===== src/rtl/mole_round_sequencer_pkg.sv =====
// mole_round_sequencer_pkg: state encoding, difficulty codes and mole on-window defaults
package mole_round_sequencer_pkg;
  typedef enum logic [2:0] {
    S_IDLE      = 3'd0,
    S_COUNTDOWN = 3'd1,
    S_SPAWN     = 3'd2,
    S_SHOW      = 3'd3,
    S_GAP       = 3'd4,
    S_GAMEOVER  = 3'd5
  } state_t;
  localparam logic [3:0] DIFF_MED  = 4'd2;
  localparam logic [3:0] DIFF_HARD = 4'd3;
  localparam int DEF_ON_EASY_MS = 2000;
  localparam int DEF_ON_MED_MS  = 1200;
  localparam int DEF_ON_HARD_MS = 700;
  // Any code other than medium or hard, including 1, plays at easy timing.
  function automatic logic [11:0] on_ms(input logic [3:0] d, input logic [11:0] easy, med, hard);
    return d == DIFF_HARD ? hard : d == DIFF_MED ? med : easy;
  endfunction
endpackage


===== src/rtl/mole_round_sequencer_if.sv =====
// mole_round_sequencer_if: game controls in, round status out
interface mole_round_sequencer_if #(parameter int SCORE_W = 12);
  logic               start;
  logic               abort;
  logic [3:0]         difficulty;
  logic               hit;
  logic               new_mole;
  logic               mole_active;
  logic [11:0]        countdown_ms;
  logic [7:0]         moles_left;
  logic [SCORE_W-1:0] score;
  logic [SCORE_W-1:0] high_score;
  logic               game_over;
  logic [2:0]         state_o;
  modport master (
    output start, abort, difficulty, hit,
    input  new_mole, mole_active, countdown_ms, moles_left, score, high_score, game_over, state_o
  );
  modport slave (
    input  start, abort, difficulty, hit,
    output new_mole, mole_active, countdown_ms, moles_left, score, high_score, game_over, state_o
  );
endinterface


===== src/rtl/mole_round_sequencer_ms_tick_gen.sv =====
// ms_tick_gen: millisecond prescaler, restartable so every state starts on a whole-ms boundary
module ms_tick_gen #(parameter int CLKS_PER_MS = 50000) (
  input  logic clk,
  input  logic rst_n,
  input  logic clr,
  output logic tick
);
  localparam int CW = $clog2(CLKS_PER_MS + 1);
  logic [CW-1:0] cnt;
  // tick depends only on the count so the FSM can use it without a loop through clr
  assign tick = cnt == CW'(CLKS_PER_MS - 1);
  // count clk cycles, wrapping on each tick and restarting on clr
  always_ff @(posedge clk or negedge rst_n)
    if (!rst_n) cnt <= '0;
    else cnt <= (clr || tick) ? '0 : cnt + 1'b1;
endmodule


===== src/rtl/mole_round_sequencer.sv =====
// mole_round_sequencer: countdown, mole spawn/show/gap sequencing, scoring and high score
module mole_round_sequencer import mole_round_sequencer_pkg::*; #(
  parameter int CLKS_PER_MS  = 50000,
  parameter int NUM_MOLES    = 30,
  parameter int COUNTDOWN_MS = 3000,
  parameter int GAP_MS       = 250,
  parameter int SCORE_W      = 12,
  parameter int ON_EASY_MS   = DEF_ON_EASY_MS,
  parameter int ON_MED_MS    = DEF_ON_MED_MS,
  parameter int ON_HARD_MS   = DEF_ON_HARD_MS
) (
  input logic clk,
  input logic rst_n,
  mole_round_sequencer_if.slave bus
);
  state_t state, state_n;
  logic tick, expire, enter, launch;
  logic [11:0] ms_left, ms_left_n, dur, countdown_ms;
  logic [7:0] moles_left;
  logic [3:0] diff_lat;
  logic [SCORE_W-1:0] score, high_score;
  logic new_mole, mole_active, game_over;

  ms_tick_gen #(.CLKS_PER_MS(CLKS_PER_MS)) u_tick (.clk(clk), .rst_n(rst_n), .clr(enter), .tick(tick));

  assign expire = tick && ms_left <= 12'd1;
  assign enter  = state_n != state;
  assign launch = enter && state_n == S_COUNTDOWN;
  assign dur = state_n == S_COUNTDOWN ? 12'(COUNTDOWN_MS) :
               state_n == S_SHOW      ? on_ms(diff_lat, 12'(ON_EASY_MS), 12'(ON_MED_MS), 12'(ON_HARD_MS)) :
               state_n == S_GAP       ? 12'(GAP_MS) : 12'd0;
  assign ms_left_n = enter ? dur : (tick && ms_left != 12'd0) ? ms_left - 12'd1 : ms_left;

  assign bus.new_mole     = new_mole;
  assign bus.mole_active  = mole_active;
  assign bus.countdown_ms = countdown_ms;
  assign bus.moles_left   = moles_left;
  assign bus.score        = score;
  assign bus.high_score   = high_score;
  assign bus.game_over    = game_over;
  assign bus.state_o      = state;

  // state register
  always_ff @(posedge clk or negedge rst_n)
    if (!rst_n) state <= S_IDLE;
    else state <= state_n;

  // next state; abort overrides everything, including start
  always_comb begin
    state_n = state;
    case (state)
      S_IDLE, S_GAMEOVER: state_n = bus.start ? S_COUNTDOWN : state;
      S_COUNTDOWN:        state_n = expire ? S_SPAWN : state;
      S_SPAWN:            state_n = S_SHOW;
      S_SHOW:             state_n = (bus.hit || expire) ? S_GAP : state;
      S_GAP:              state_n = expire ? (moles_left == 8'd0 ? S_GAMEOVER : S_SPAWN) : state;
      default:            state_n = S_IDLE;
    endcase
    if (bus.abort) state_n = S_IDLE;
  end

  // ms timer, registered outputs, game setup, mole count and scoring
  always_ff @(posedge clk or negedge rst_n)
    if (!rst_n) begin
      ms_left      <= '0;
      countdown_ms <= '0;
      new_mole     <= 1'b0;
      mole_active  <= 1'b0;
      game_over    <= 1'b0;
      diff_lat     <= '0;
      moles_left   <= '0;
      score        <= '0;
      high_score   <= '0;
    end else begin
      ms_left      <= ms_left_n;
      countdown_ms <= state_n == S_COUNTDOWN ? ms_left_n : 12'd0;
      new_mole     <= state_n == S_SPAWN;
      mole_active  <= state_n == S_SHOW;
      game_over    <= state_n == S_GAMEOVER;
      if (launch) begin
        diff_lat   <= bus.difficulty;
        moles_left <= 8'(NUM_MOLES);
        score      <= '0;
      end else begin
        if (enter && state_n == S_SPAWN) moles_left <= moles_left - 8'd1;
        if (state == S_SHOW && bus.hit && !bus.abort && score != '1) score <= score + 1'b1;
      end
      if (enter && state_n == S_GAMEOVER && score > high_score) high_score <= score;
    end
endmodule


===== src/flat_wrapper.sv =====
// flat-port wrapper written by rule: the top's interface ports become plain ports
module mole_round_sequencer_flat import mole_round_sequencer_pkg::*;
#(
  parameter int CLKS_PER_MS  = 50000,
  parameter int NUM_MOLES    = 30,
  parameter int COUNTDOWN_MS = 3000,
  parameter int GAP_MS       = 250,
  parameter int SCORE_W      = 12,
  parameter int ON_EASY_MS   = DEF_ON_EASY_MS,
  parameter int ON_MED_MS    = DEF_ON_MED_MS,
  parameter int ON_HARD_MS   = DEF_ON_HARD_MS
)
  (clk, rst_n, bus_start, bus_abort, bus_difficulty, bus_hit, bus_new_mole, bus_mole_active, bus_countdown_ms, bus_moles_left, bus_score, bus_high_score, bus_game_over, bus_state_o);
  mole_round_sequencer_if #(.SCORE_W(SCORE_W)) bus_i ();
  input logic clk;
  input logic rst_n;
  input wire logic [$bits(bus_i.start)-1:0] bus_start;
  input wire logic [$bits(bus_i.abort)-1:0] bus_abort;
  input wire logic [$bits(bus_i.difficulty)-1:0] bus_difficulty;
  input wire logic [$bits(bus_i.hit)-1:0] bus_hit;
  output wire logic [$bits(bus_i.new_mole)-1:0] bus_new_mole;
  output wire logic [$bits(bus_i.mole_active)-1:0] bus_mole_active;
  output wire logic [$bits(bus_i.countdown_ms)-1:0] bus_countdown_ms;
  output wire logic [$bits(bus_i.moles_left)-1:0] bus_moles_left;
  output wire logic [$bits(bus_i.score)-1:0] bus_score;
  output wire logic [$bits(bus_i.high_score)-1:0] bus_high_score;
  output wire logic [$bits(bus_i.game_over)-1:0] bus_game_over;
  output wire logic [$bits(bus_i.state_o)-1:0] bus_state_o;
  assign bus_i.start = bus_start;
  assign bus_i.abort = bus_abort;
  assign bus_i.difficulty = bus_difficulty;
  assign bus_i.hit = bus_hit;
  assign bus_new_mole = bus_i.new_mole;
  assign bus_mole_active = bus_i.mole_active;
  assign bus_countdown_ms = bus_i.countdown_ms;
  assign bus_moles_left = bus_i.moles_left;
  assign bus_score = bus_i.score;
  assign bus_high_score = bus_i.high_score;
  assign bus_game_over = bus_i.game_over;
  assign bus_state_o = bus_i.state_o;
  mole_round_sequencer #(.CLKS_PER_MS(CLKS_PER_MS), .NUM_MOLES(NUM_MOLES), .COUNTDOWN_MS(COUNTDOWN_MS), .GAP_MS(GAP_MS), .SCORE_W(SCORE_W), .ON_EASY_MS(ON_EASY_MS), .ON_MED_MS(ON_MED_MS), .ON_HARD_MS(ON_HARD_MS)) u_core (.clk(clk), .rst_n(rst_n), .bus(bus_i));
endmodule

===== config.mk =====
export PLATFORM = asap7
export DESIGN_NAME = mole_round_sequencer_flat
export DESIGN_NICKNAME = d
export VERILOG_FILES = /design/src/rtl/mole_round_sequencer_pkg.sv /design/src/rtl/mole_round_sequencer_if.sv /design/src/rtl/mole_round_sequencer_ms_tick_gen.sv /design/src/rtl/mole_round_sequencer.sv /design/src/flat_wrapper.sv
export SDC_FILE = /design/constraint.sdc
export NUM_CORES = 1
export LEC_CHECK = 0
export ABC_AREA = 0
export BUFFER_PORTS_ARGS = -buffer_cell BUFx3_ASAP7_75t_R
export CORE_ASPECT_RATIO = 0.6
export CORE_MARGIN = 1
export CORE_UTILIZATION = 35
export CORNER = TC
export CTS_CLUSTER_DIAMETER = 30
export DETAILED_ROUTE_END_ITERATION = 6
export GPL_TIMING_DRIVEN = 0
export PLACE_DENSITY = 0.53
export SLEW_MARGIN = 15
export SYNTH_ARGS = -nofsm -noshare
export SYNTH_HDL_FRONTEND = slang
export SYNTH_SLANG_ARGS = --single-unit

===== constraint.sdc =====
# times in ps, capacitances in fF
create_clock -name clk -period 480 [get_ports clk]
set_input_delay 48 -clock clk [delete_from_list [all_inputs] [get_ports clk]]
set_output_delay 48 -clock clk [all_outputs]
set_load 1 [all_outputs]

### Yosys cells after proc, flatten, opt, wreduce, memory -nomap -nowiden

Cells that the tools add are included.

* magnitude comparators: 2
* reductions and logical operators: 18
* add/sub/neg operators: 4
* equality and inequality tests: 15
* multiplexer cells: 20

Operators with widths (number)
* $mux 12: 8
* $mux 8: 3
* $mux 3: 6
* $add 16x1->16 const B: 1
* $eq 16x16->1 const B: 1
* $mux 16: 1
* $pmux 3 s5: 1
* $add 12x1->12 const B: 1
* $eq 3x2->1 const B: 4
* $eq 3x3->1 const B: 4
* $gt 12x12->1: 1
* $le 12x1->1 const B: 1
* $ne 12x12->1 const B: 1
* $reduce_bool 12->1: 1
* $sub 12x1->12 const B: 1
* $mux 10: 1
* $logic_and 1x1->1: 9
* $eq 4x2->1 const B: 2
* $logic_not 8->1: 1
* $sub 8x1->8 const B: 1
* $eq 3x1->1 const B: 2
* $reduce_bool 2->1: 2
* $logic_not 3->1: 1
* $ne 3x3->1: 1
* other kinds (3): 4

* register bits: 82
* logic and storage cells: 70
* input port bits: 9
* output and inout port bits: 50

### Longest topological paths before layout

Gate-level depths: netlist of the first run.

* depth in word-level cells: 12
* mapped depth: 11
* gate-level depth less buffers: 8

### Cells and area by module

A second synthesis of the first run with hierarchy kept.

* cells, all modules: 477
* area, all modules: 71.457 um^2

Modules (own cells, without submodules)
* mole_round_sequencer: area each 58.932 um^2, cells an instance 398, instances 1, sequential area each 25.019 um^2
* ms_tick_gen: area each 12.524 um^2, cells an instance 79, instances 1, sequential area each 6.065 um^2

### Least setup slack after synthesis of the first run

Ideal clock, no wire load.

* path kind: register -> register
* start point: register u_core.moles_left[0], in the netlist u_core.bus.moles_left[0]
* end point: register u_core.high_score[2], in the netlist u_core.bus.high_score[2]
* path buffers: 2
* cell stages (with the launch flop): 11
* required time: 453.8 ps
* slack: 55.2 ps
* setup time: 26.2 ps
* arrival time: 398.6 ps
* clock period less this slack: 424.8 ps
* path through: DFFASRHQNx1 -> AND4x2 -> AND5x2 -> AND2x2 -> AOI211x1 -> OR3x1 -> AO211x2 -> BUFx6f -> BUFx4f -> AND3x1 -> AOI21x1

* cells in the longest elaborated chain, start to end: 8
* elaborated cells on any way between the ends: 9
* classes of those cells: 2 x eq/ne; 4 x mux; 3 x reduce/logical

RTL lines
* from (decl): line mole_round_sequencer.sv:19 `logic [7:0] moles_left;`
* from (signal assigned): line mole_round_sequencer.sv:82 `moles_left <= 8'(NUM_MOLES);`
* from (signal assigned): line mole_round_sequencer.sv:85 `if (enter && state_n == S_SPAWN) moles_left <= moles_left - 8'd1;`
* $logic_not 8->1 *: line mole_round_sequencer.sv:56 `S_GAP: state_n = expire ? (moles_left == 8'd0 ? S_GAMEOVER : S_SPAWN) : state;`
* $mux 3 * (2 in a row): line mole_round_sequencer.sv:56
* $pmux 3 s5 *: line mole_round_sequencer.sv:51 `case (state)`
* $mux 3 *: line mole_round_sequencer.sv:59 `if (bus.abort) state_n = S_IDLE;`
* $ne 3x3->1 or $eq 3x3->1 (tied branches): line mole_round_sequencer.sv:27, mole_round_sequencer.sv:88
* $logic_and 1x1->1 * (2 in a row): line mole_round_sequencer.sv:88 `if (enter && state_n == S_GAMEOVER && score > high_score) high_score <= score;`
* to (signal assigned): line mole_round_sequencer.sv:88
* to (decl): line mole_round_sequencer.sv:21 `logic [SCORE_W-1:0] score, high_score;`

Mark *: on every way between the ends. The rest lies on a longest branch, timed or not.
A chain may end at the register's enable or synchronous reset.

### Worst setup path in the final report of the first run

* start point: register u_core.u_tick.cnt[14]
* end point: register u_core.u_tick.cnt[3]

* cells in the longest elaborated chain, start to end: 9
* elaborated cells on any way between the ends: 11
* classes of those cells: 2 x eq/ne; 6 x mux; 3 x reduce/logical

RTL lines
* from (decl): line mole_round_sequencer_ms_tick_gen.sv:9 `logic [CW-1:0] cnt;`
* from (signal assigned): line mole_round_sequencer_ms_tick_gen.sv:15 `else cnt <= (clr || tick) ? '0 : cnt + 1'b1;`
* $eq 16x16->1 *: line mole_round_sequencer_ms_tick_gen.sv:11 `assign tick = cnt == CW'(CLKS_PER_MS - 1);`
* $logic_and 1x1->1: line mole_round_sequencer.sv:26 `assign expire = tick && ms_left <= 12'd1;`
* $logic_or 1x1->1: line mole_round_sequencer.sv:55 `S_SHOW: state_n = (bus.hit || expire) ? S_GAP : state;`
* $mux 3: line mole_round_sequencer.sv:55
* $pmux 3 s5: line mole_round_sequencer.sv:51
* $mux 3: line mole_round_sequencer.sv:59
* $ne 3x3->1: line mole_round_sequencer.sv:27 `assign enter = state_n != state;`
* $logic_or 1x1->1 *: line mole_round_sequencer_ms_tick_gen.sv:15
* $mux 16 *: line mole_round_sequencer_ms_tick_gen.sv:15

Marked as above.

==> results of run 1 <==
## power breakdown
group          total, uW  switching (uW)  internal, uW
clock network        146            70.2          75.4
registers            167            13.7           153
logic               97.0            51.2          45.8
total                410             135           275
## cells by family after synthesis
kind of cell	share of synthesized area
flip-flops	0.4494
buffers and inverters	0.06556
adder cells (fa/ha/maj)	0.001897
AND/OR/NAND/NOR	0.2511
other	0.0006324
XOR/XNOR	0.06724
AO/OA/AOI/OAI	0.1642
## stage by stage
step	util	area (um^2)
3_5_place_dp	0.4096	80.03
6_report	0.4254	83.12
4_1_cts	0.4201	82.07
5_1_grt	0.4254	83.12
3_3_place_gp	0.4096	80.03
2_1_floorplan	-	72.71
## state kept, by name, indices dropped and copies added (netlist names), 3 cells and up
signal,flops
u_core.ms_left,12
u_core.bus.countdown_ms,12
u_core.bus.state_o,3
u_core.bus.moles_left,8
u_core.bus.high_score,12
u_core.u_tick.cnt,16
u_core.diff_lat,4
u_core.bus.score,12
## cell usage after synthesis (4+ instances only)
master,instances,area [um^2]
BUFx2_ASAP7_75t_R,11,0.8019
OR4x1_ASAP7_75t_R,10,1.021
AO21x2_ASAP7_75t_R,4,0.4082
AO21x1_ASAP7_75t_R,14,1.225
XNOR2x2_ASAP7_75t_R,22,3.528
AND3x1_ASAP7_75t_R,50,4.374
OR2x2_ASAP7_75t_R,11,0.9623
INVx1_ASAP7_75t_R,60,2.624
OR3x1_ASAP7_75t_R,16,1.400
AND2x2_ASAP7_75t_R,34,2.974
NAND2x1_ASAP7_75t_R,25,2.187
OAI21x1_ASAP7_75t_R,11,1.283
AND4x1_ASAP7_75t_R,5,0.5103
OA211x2_ASAP7_75t_R,5,0.5832
DFFASRHQNx1_ASAP7_75t_R,82,31.08
XOR2x2_ASAP7_75t_R,7,1.123
NOR2x1_ASAP7_75t_R,16,1.400
BUFx3_ASAP7_75t_R,6,0.5249
OA21x2_ASAP7_75t_R,25,2.552
AO31x2_ASAP7_75t_R,4,0.9331
AOI21x1_ASAP7_75t_R,15,1.750
AND5x1_ASAP7_75t_R,4,0.4666
## worst register-to-register path: stages, from the launching register on
cell	delay (ps)
DFFASRHQNx1_ASAP7_75t_R	81
OR4x1_ASAP7_75t_R	44
OR4x1_ASAP7_75t_R	46
OR4x1_ASAP7_75t_R	49
OA21x2_ASAP7_75t_R	33
AO32x1_ASAP7_75t_R	39
AO211x2_ASAP7_75t_R	39
BUFx6f_ASAP7_75t_R	29
BUFx6f_ASAP7_75t_R	25
OR3x1_ASAP7_75t_R	36
INVx2_ASAP7_75t_R	8
## cell type report
class / count / area (um^2) / share of cell area
timing repair buffer: 64 / 6.036 / 0.07262
inverter: 63 / 2.799 / 0.03368
tap: 80 / 2.333 / 0.02807
sequential: 82 / 31.08 / 0.3740
multi-input combinational: 309 / 33.50 / 0.4031
clock buffer: 14 / 1.881 / 0.02263
buffer: 20 / 1.735 / 0.02087
tie: 82 / 3.587 / 0.04315
clock inverter: 2 / 0.1604 / 0.001929
## what timing repair did
action | 4_1_cts | 5_1_grt
setup buffers | 0 | 3
setup endpoints to repair | 0 | 28
hold buffers | 0 | 2
hold endpoints to repair | 0 | 18
## path summary, 6_finish.rpt
| check | to | slack [ps] |
|---|---|---|
| hold reg to reg | u_core.bus.high_score[5] | 65 |
| hold / removal | u_core.bus.high_score[0] | 4 |
| setup / recovery | u_core.u_tick.cnt[3] | 37 |
| max in group asynchronous | u_core.u_tick.cnt[9] | 409 |
| setup reg to reg | u_core.u_tick.cnt[3] | 37 |
| min in group clk | u_core.bus.game_over | 7 |
## per-layer routing
metal / wire, um / vias to the layer above / share of wire / track usage
M6: 0 / 0 / 0 / 0
M7: 0 / - / 0 / 0
M3: 580 / 263 / 0.40 / 0.1104
M4: 146 / 45 / 0.10 / 0.02789
M5: 37 / 0 / 0.026 / 0.01628
M1: - / 1830 / - / -
M2: 685 / 2735 / 0.47 / 0.1881
==> results.yml, run 1 <==
final_layout:
  areaGrowthSynthToFinish_pct: 20.17
  num_antenna_cells: 0
  num-fill-cells: 1006
  final_cell_count_no_fill: 716
  final_layout_size_suffix_gt1_frac: 0.3569
  commonest_cells_after_routing_fill_and_taps_aside: "82 x DFFASRHQNx1_ASAP7_75t_R, 82 x TIEHIx1_ASAP7_75t_R, 66 x BUFx3_ASAP7_75t_R, 60 x INVx1_ASAP7_75t_R, 50 x AND3x1_ASAP7_75t_R"
  num-nets-final: 640
route:
  drt-pass1-iter-count: 4
  post_drt_via_cell_ratio: 6.806
  routed_wirelength_mm: 1.450
  route.vias.total: 4873
  post-route-drc-count: 0
  drc_marker_count_from_the_first_detailed_route_iteration: 157
  drt.antenna.violating_nets: 0
  wirelength_per_cell_um: 2.025
synthesis:
  synth.avg_cell_area_um2: 0.1456
  yosysWarningCount: 1
  count_of_state_elements_after_synthesis: 82
  synthesized_instance_count: 475
  synth-main-ff-cell: "DFFASRHQNx1_ASAP7_75t_R"
  seq_area_frac_synth: 0.4494
  share_of_synthesized_registers_carrying_an_async_set_or_reset: 1.000
  netlist_area_um2: 69.17
  post_synth_num_cell_types: 44
clock_network:
  clock-root-buffer: "BUFx4_ASAP7_75t_R"
  htree_num_levels: 3
  cts-buffers-inserted: 9
  clkLatencyLatePin_ps: 67
  tritoncts_clock_tree: "built"
  cts_resized: 0
  tritoncts_num_sinks: 82
  clk_pin_slew_worst_paths_ps: 25
  cts_max_path_buffers: 2
floorplan:
  count_of_boundary_i_o_pins: 59
  width_of_the_chip_um: 20.15
  design.core.area_um2: 195.4
  die_area_um2: 259.7
  initial_core_util: 0.3540
  placement_rows: 40
  die_outline_height_um: 12.89
timing:
  fin_worst_skew_ps: 5.722
  maxSlewHeadroom: 0.7553
  grt_setup_unrepaired: "false"
  postLayoutSetupSlackWorst_ps: 36.95
  period_share: 0.9230
  finalHoldViolations: 0
  fin_tns_setup_ps: 0
  maxSlewViolCount: 0
  timing.final.crit_period_ps: 443.1
  final.hold.worst_slack_ps: 4.235
  worst_pin_slew_ps: 78.30
  maxClockFrequency_mhz: 2257
  setup_violations: 0
critical_path:
  crit_path_start_kind: "register"
  worstSetupPathDepth: 10
  critical_path.max_fanout: 10
  worst-endpoint-required_ps: 529
  timing.critical_path.buf_inv: 3
  timing.critical_path.max_delay_family: "simple AND/OR/NAND/NOR gates"
  critical_path.most_common_cell: "OR4x1_ASAP7_75t_R"
  cpPeakStageDelay_ps: 81
  critical_path_class: "register to register"
  setup.worst_path.end_class: "register"
  cp_cell_sequence: "OR4x1, OR4x1, OR4x1, OA21x2, AO32x1, AO211x2, BUFx6f, BUFx6f, OR3x1, INVx2"
  worst_path_slowest_cell: "DFFASRHQNx1_ASAP7_75t_R"
  timing.critical_path.arrival_ps: 492
  ff2ff_path_depth: 10
  critPathLaunch: "u_core.u_tick.cnt[14]"
  r2r_path_start: "u_core.u_tick.cnt[14]"
outcome:
  outcome: "completed"
global_route:
  vias_in_the_first_global_route: 4297
  grt_first_pass_wirelength_mm: 2.254
  grt_max_degree: 83
  grt.overflow.total: 0
  globalRouteTotalUtil: 0.06913
placement:
  gp_congestion: 0.5423
  hpwl_mm: 1.080
  port_buffers: 57
  dp_slack_ps: 10.16
  dp.cells: 693
hold_path:
  hold_class: "input pin to asynchronous set/reset pin"
job:
  drv_cap: 0
power_and_ir_drop:
  totalPowerFinal_uw: 409.8
  total_leakage_power_uw: 0.06954
  powerDensity_nw_per_um2: 4931
  vdd_drop_max_mv: 2.162
(Power assumes the default switching activity.)
==> run 2: changes to the inputs <==
--- a/config.mk
+++ b/config.mk
@@ -15,6 +15,7 @@
 export DETAILED_ROUTE_END_ITERATION = 6
 export GPL_TIMING_DRIVEN = 0
 export PLACE_DENSITY = 0.53
+export REMOVE_ABC_BUFFERS = 1
 export SLEW_MARGIN = 15
 export SYNTH_ARGS = -nofsm -noshare
 export SYNTH_HDL_FRONTEND = slang
==> run 2 against run 1 <==
Non-clock buffer count down 13. Final cell count down 1.5%. Maximum frequency down 3.9%. Core utilization down 0.13 points. Register-to-register slack worse by 18 ps. Clock power down 6%. Die area unchanged. Clock skew down 0.35 ps. Highest routed layer unchanged.
==> results.yml, run 2 (same netlist as run 1, synthesis figures left out) <==
timing:
  worst_pin_slew_ps: 116.5
  maxClockFrequency_mhz: 2169
  final.hold.worst_slack_ps: 6.424
  finalHoldViolations: 0
  grt_setup_unrepaired: "false"
  setup_violations: 0
  maxSlewViolCount: 0
  fin_tns_setup_ps: 0
  maxSlewHeadroom: 0.6358
  fin_worst_skew_ps: 5.370
  timing.final.crit_period_ps: 461.1
  period_share: 0.9606
final_layout:
  final_layout_size_suffix_gt1_frac: 0.3472
  commonest_cells_after_routing_fill_and_taps_aside: "82 x DFFASRHQNx1_ASAP7_75t_R, 82 x TIEHIx1_ASAP7_75t_R, 62 x BUFx3_ASAP7_75t_R, 60 x INVx1_ASAP7_75t_R, 50 x AND3x1_ASAP7_75t_R"
  largest_register: "u_core.u_tick.cnt"
  num_antenna_cells: 0
  stdcell_area_um2: 82.86
  num-nets-final: 629
  largest_reg_flops: 16
  areaGrowthSynthToFinish_pct: 19.79
critical_path:
  critical_path.max_fanout: 16
  worst_path_slowest_cell: "DFFASRHQNx1_ASAP7_75t_R"
  timing.critical_path.max_delay_family: "compound AO/OA/AOI/OAI gates"
  setup.worst_path.end_class: "register"
  timing.critical_path.buf_inv: 1
  timing.critical_path.arrival_ps: 513
  crit_path_start_kind: "register"
  worst-endpoint-required_ps: 532
  cp_cell_sequence: "OR4x1, OR4x1, OR4x1, OA21x2, AO32x1, AO211x2, NAND2x2, BUFx6f, OA21x2"
  critical_path_class: "register to register"
  critical_path.most_common_cell: "OR4x1_ASAP7_75t_R"
  cpPeakStageDelay_ps: 82
clock_network:
  cts_max_path_buffers: 2
  cts-buffers-inserted: 9
  tritoncts_num_sinks: 82
  clock-root-buffer: "BUFx4_ASAP7_75t_R"
  clk_pin_slew_worst_paths_ps: 29
  clkLatencyLatePin_ps: 67
  htree_num_levels: 3
  tritoncts_clock_tree: "built"
power_and_ir_drop:
  powerDensity_nw_per_um2: 4823
  total_switching_power_uw: 144.5
  power.share.switching: 0.3617
  power_frac_clock: 0.343
  total_leakage_power_uw: 0.06843
  internal_power_uw: 255.0
  vdd_drop_max_mv: 1.725
  power_frac_comb: 0.238
  share_seq_of_total_power: 0.419
route:
  drt.antenna.violating_nets: 0
  routed_wirelength_mm: 1.439
  drc_marker_count_from_the_first_detailed_route_iteration: 193
  post-route-drc-count: 0
  m2Wirelength_um: 689
  m4_length_um: 103
  wirelength_per_cell_um: 2.041
  drt-pass1-iter-count: 3
  post_drt_via_cell_ratio: 6.989
  route.vias.total: 4927
  wl_m3_um: 612
floorplan:
  die_area_um2: 259.7
  initial_core_util: 0.3540
  die_outline_height_um: 12.89
  width_of_the_chip_um: 20.15
  placement_rows: 40
  count_of_boundary_i_o_pins: 59
  design.core.area_um2: 195.4
job:
  drv_cap: 0
placement:
  hpwl_um: 968.8
  gp_congestion: 0.5365
  postPlaceCellArea_um2: 78.38
  port_buffers: 58
global_route:
  grt_first_pass_wirelength_mm: 2.242
  grt_max_degree: 83
  globalRouteTotalUtil: 0.06823
  grt.overflow.total: 0
  vias_in_the_first_global_route: 4250
hold_path:
  hold_class: "input pin to asynchronous set/reset pin"
outcome:
  outcome: "completed"
-- run 2: metrics by stage --
stage / worst slack (ps) / std cells / power (uW) / utilization
after detailed placement: -68.45 / 674 / 257.9 / 0.4012
after CTS: 12.78 / 700 / 400.3 / 0.4193
after global placement: -66.58 / 674 / 257.3 / 0.4012
after global routing: 2.619 / 705 / 415.7 / 0.4241
final: 18.93 / 705 / 399.6 / 0.4241
after floorplan: 3.334 / 536 / 236.9 / -
-- run 2: worst min-delay path, stage by stage --
cell,delay (ps)
BUFx2_ASAP7_75t_R,13
BUFx3_ASAP7_75t_R,21
BUFx16f_ASAP7_75t_R,24
-- run 2: final cells by class --
cell class / instances / area (um^2)
clock buffer: 11 / 1.327
clock inverter: 5 / 0.9185
fill: 991 / 112.5
inverter: 63 / 2.799
multi-input combinational: 311 / 33.94
sequential: 82 / 31.08
tap: 80 / 2.333
tie: 82 / 3.587
timing repair buffer: 71 / 6.867
-- run 2: path summary, 6_finish.rpt --
kind,slack [ps],to,startpoint,cells past startpoint
max,19,u_core.bus.high_score[1],u_core.u_tick.cnt[14],9
max reg2reg,19,u_core.bus.high_score[1],u_core.u_tick.cnt[14],9
min,6,u_core.bus.high_score[2],rst_n,3
min in group clk,9,u_core.diff_lat[3],bus_difficulty[3],3
min reg2reg,65,u_core.bus.high_score[5],u_core.bus.high_score[5],1
max in group asynchronous,433,u_core.ms_left[11],rst_n,3
-- run 2: repair_timing --
item | 4_1_cts | 5_1_grt
hold endpoints to repair | 2 | 14
hold buffers | 1 | 2
resized for setup | 2 | 0
setup endpoints to repair | 67 | 10
pin swaps | 4 | 2
cloned | 2 | 0
setup buffers | 7 | 1
-- run 2: power by group through the flow --
stage               Combinational, uW  Clock (uW)  Sequential (uW)
floorplan                        66.7           0              170
global placement                 85.3           0              172
detailed placement               85.8           0              172
CTS                              92.4         140              168
global route                     99.9         147              169
finish                           95.0         137              168
-- run 2: routing by layer --
| metal | global-route usage | share of wire | vias to the layer above |
|---|---|---|---|
| M2 | 0.1827 | 0.48 | 2834 |
| M7 | 0 | 0 | - |
| M1 | - | - | 1812 |
| M4 | 0.02118 | 0.072 | 44 |
| M3 | 0.1182 | 0.43 | 237 |
| M6 | 0 | 0 | 0 |
| M5 | 0.01435 | 0.024 | 0 |
==> run 3: changes to the inputs <==
--- a/config.mk
+++ b/config.mk
@@ -8,13 +8,12 @@
 export ABC_AREA = 0
 export BUFFER_PORTS_ARGS = -buffer_cell BUFx3_ASAP7_75t_R
 export CORE_ASPECT_RATIO = 0.6
-export CORE_MARGIN = 1
+export CORE_MARGIN = 2
 export CORE_UTILIZATION = 35
 export CORNER = TC
-export CTS_CLUSTER_DIAMETER = 30
 export DETAILED_ROUTE_END_ITERATION = 6
 export GPL_TIMING_DRIVEN = 0
-export PLACE_DENSITY = 0.53
+export PLACE_DENSITY = 0.55
 export REMOVE_ABC_BUFFERS = 1
 export SLEW_MARGIN = 15
 export SYNTH_ARGS = -nofsm -noshare
==> constraint.sdc (replaced) <==
# times in ps, capacitances in fF
create_clock -name clk -period 370 [get_ports clk]
set_input_delay 37 -clock clk [delete_from_list [all_inputs] [get_ports clk]]
set_output_delay 37 -clock clk [all_outputs]
set_load 1 [all_outputs]
==> run 3 against run 2 <==
The run now ends with setup timing unresolved. Final cell count is 12% higher. Cell area is 12% higher. Die area is 27% higher. Sequential power is 27% higher. Critical path type unchanged. Critical endpoint is now u_core.bus.high_score[10].
==> results.yml, run 3 (same netlist as run 1, synthesis figures left out) <==
critical_path:
  r2r_path_start: "u_core.u_tick.cnt[8]"
  setup.worst_path.end_class: "register"
  critPathCapture: "u_core.bus.high_score[10]"
  ff2ff_path_depth: 9
  rrSetupSlack_ps: -40
  crit_path_start_kind: "register"
  critical_path.max_fanout: 6
  critical_path_class: "register to register"
  rr_endpoint: "u_core.bus.high_score[10]"
  timing.critical_path.arrival_ps: 458
  critPathLaunch: "u_core.u_tick.cnt[8]"
  worst-endpoint-required_ps: 418
floorplan:
  die_area_um2: 329.8
  die_outline_height_um: 14.89
  placement_rows: 39
  width_of_the_chip_um: 22.15
  initial_core_util: 0.3631
  count_of_boundary_i_o_pins: 59
  design.core.area_um2: 190.5
placement:
  hpwl_mm: 1.042
  port_buffers: 58
  dp.cells: 672
  gp_congestion: 0.5214
outcome:
  failing_checks: "setup timing"
  outcome: "finished with violations"
final_layout:
  largest_register: "u_core.u_tick.cnt"
  num-nets-final: 715
  areaGrowthSynthToFinish_pct: 33.70
  final_common_cell: "BUFx3_ASAP7_75t_R"
  commonest_cells_after_routing_fill_and_taps_aside: "125 x BUFx3_ASAP7_75t_R, 82 x DFFASRHQNx1_ASAP7_75t_R, 82 x TIEHIx1_ASAP7_75t_R, 60 x INVx1_ASAP7_75t_R, 44 x AND3x1_ASAP7_75t_R"
  num_antenna_cells: 0
  final_util: 0.4855
  largest_reg_flops: 16
  final_cell_count_no_fill: 788
  final_layout_size_suffix_gt1_frac: 0.4451
power_and_ir_drop:
  powerDensity_nw_per_um2: 6072
  total_leakage_power_uw: 0.08681
  vdd_drop_max_mv: 2.552
global_route:
  grt.overflow.total: 0
  grt_max_degree: 83
  globalRouteTotalUtil: 0.06159
  grt_first_pass_wirelength_mm: 2.600
  vias_in_the_first_global_route: 4727
timing:
  period_share: 1.108
  final.hold.worst_slack_ps: 7.247
  finalHoldViolations: 0
  maxSlewViolCount: 0
  maxClockFrequency_mhz: 2440
  grt_setup_unrepaired: "true"
  postLayoutSetupSlackWorst_ps: -39.91
  worst_pin_slew_ps: 90.34
  fin_tns_setup_ps: -2032
  fin_worst_skew_ps: 5.246
  setup_violations: 76
  maxSlewHeadroom: 0.7177
  timing.final.crit_period_ps: 409.9
route:
  routed_wirelength_mm: 1.715
  route.vias.total: 5423
  drt.antenna.violating_nets: 0
  wirelength_per_cell_um: 2.176
  post-route-drc-count: 0
  drt-pass1-iter-count: 4
  post_drt_via_cell_ratio: 6.882
  drc_marker_count_from_the_first_detailed_route_iteration: 163
job:
  drv_cap: 0
clock_network:
  htree_num_levels: 3
  clk_pin_slew_worst_paths_ps: 26
  tritoncts_num_sinks: 82
  cts-buffers-inserted: 9
  clkLatencyLatePin_ps: 67
  clock-root-buffer: "BUFx4_ASAP7_75t_R"
  tritoncts_clock_tree: "built"
  cts_max_path_buffers: 2
hold_path:
  hold_class: "input pin to asynchronous set/reset pin"
## run 3: changes by cell type in the layout (fill, tap and decap cells not counted), sizes merged
| cell | delta |
|---|---|
| BUF | +82 |
| AND3 | +2 |
| AO211 | +2 |
| CKINVDC | -2 |
| NOR2 | +1 |
## run 3: per-stage QoR
stage | power (uW) | cell area (um^2) | setup slack (ps)
6_report | 561.6 | 92.48 | -39.91
5_1_grt | 580.0 | 92.48 | -49.94
4_1_cts | 552.7 | 90.32 | -43.49
3_5_place_dp | 334.5 | 78.32 | -178.4
3_3_place_gp | 334.0 | 78.32 | -177.1
2_1_floorplan | 307.3 | 70.98 | -106.7
## run 3: worst min-delay path by stage
stage | from | to | cells past startpoint
2_1_floorplan | rst_n | u_core.bus.countdown_ms[0] | 0
3_3_place_gp | bus_abort | u_core.bus.game_over | 2
3_5_place_dp | bus_abort | u_core.bus.game_over | 2
4_1_cts | bus_difficulty[2] | u_core.diff_lat[2] | 3
5_1_grt | bus_abort | u_core.bus.game_over | 3
6_report | rst_n | u_core.u_tick.cnt[8] | 4
## run 3: layer usage
metal	global-route usage	vias to the layer above	routed length (um)
M1	-	1994	-
M2	0.1550	3067	738
M3	0.1072	313	761
M4	0.02453	49	163
M5	0.01697	0	52
M6	0	0	0
M7	0	-	0
## run 3: repair_timing
action	in CTS	in global routing
setup buffers	67	13
hold endpoints to repair	6	20
resized for setup	45	2
setup endpoints to repair	77	76
cloned	11	0
hold buffers	4	4
pin swaps	49	13
## run 3: cell type report
type	count	area, um^2
fill	1005	98.01
multi-input combinational	316	36.38
sequential	82	31.08
timing repair buffer	152	14.61
tie	82	3.587
inverter	63	2.799
tap	78	2.274
clock buffer	12	1.502
clock inverter	3	0.2479
## run 3: where the power goes
part / internal (uW) / total [uW] / switching, uW
registers: 199 / 214 / 14.7
logic: 88.5 / 173 / 84.4
clock network: 79.1 / 175 / 95.8
## run 3: worst max-delay path, cell delays in order, from the launching register on
cell and delay, ps:
DFFASRHQNx1_ASAP7_75t_R 68, OR4x1_ASAP7_75t_R 43, OR4x1_ASAP7_75t_R 41, OR4x1_ASAP7_75t_R 46, OA21x2_ASAP7_75t_R 29, AO32x2_ASAP7_75t_R 44, AO211x2_ASAP7_75t_R 41, NAND2x2_ASAP7_75t_R 27
BUFx6f_ASAP7_75t_R 24, OA21x2_ASAP7_75t_R 23
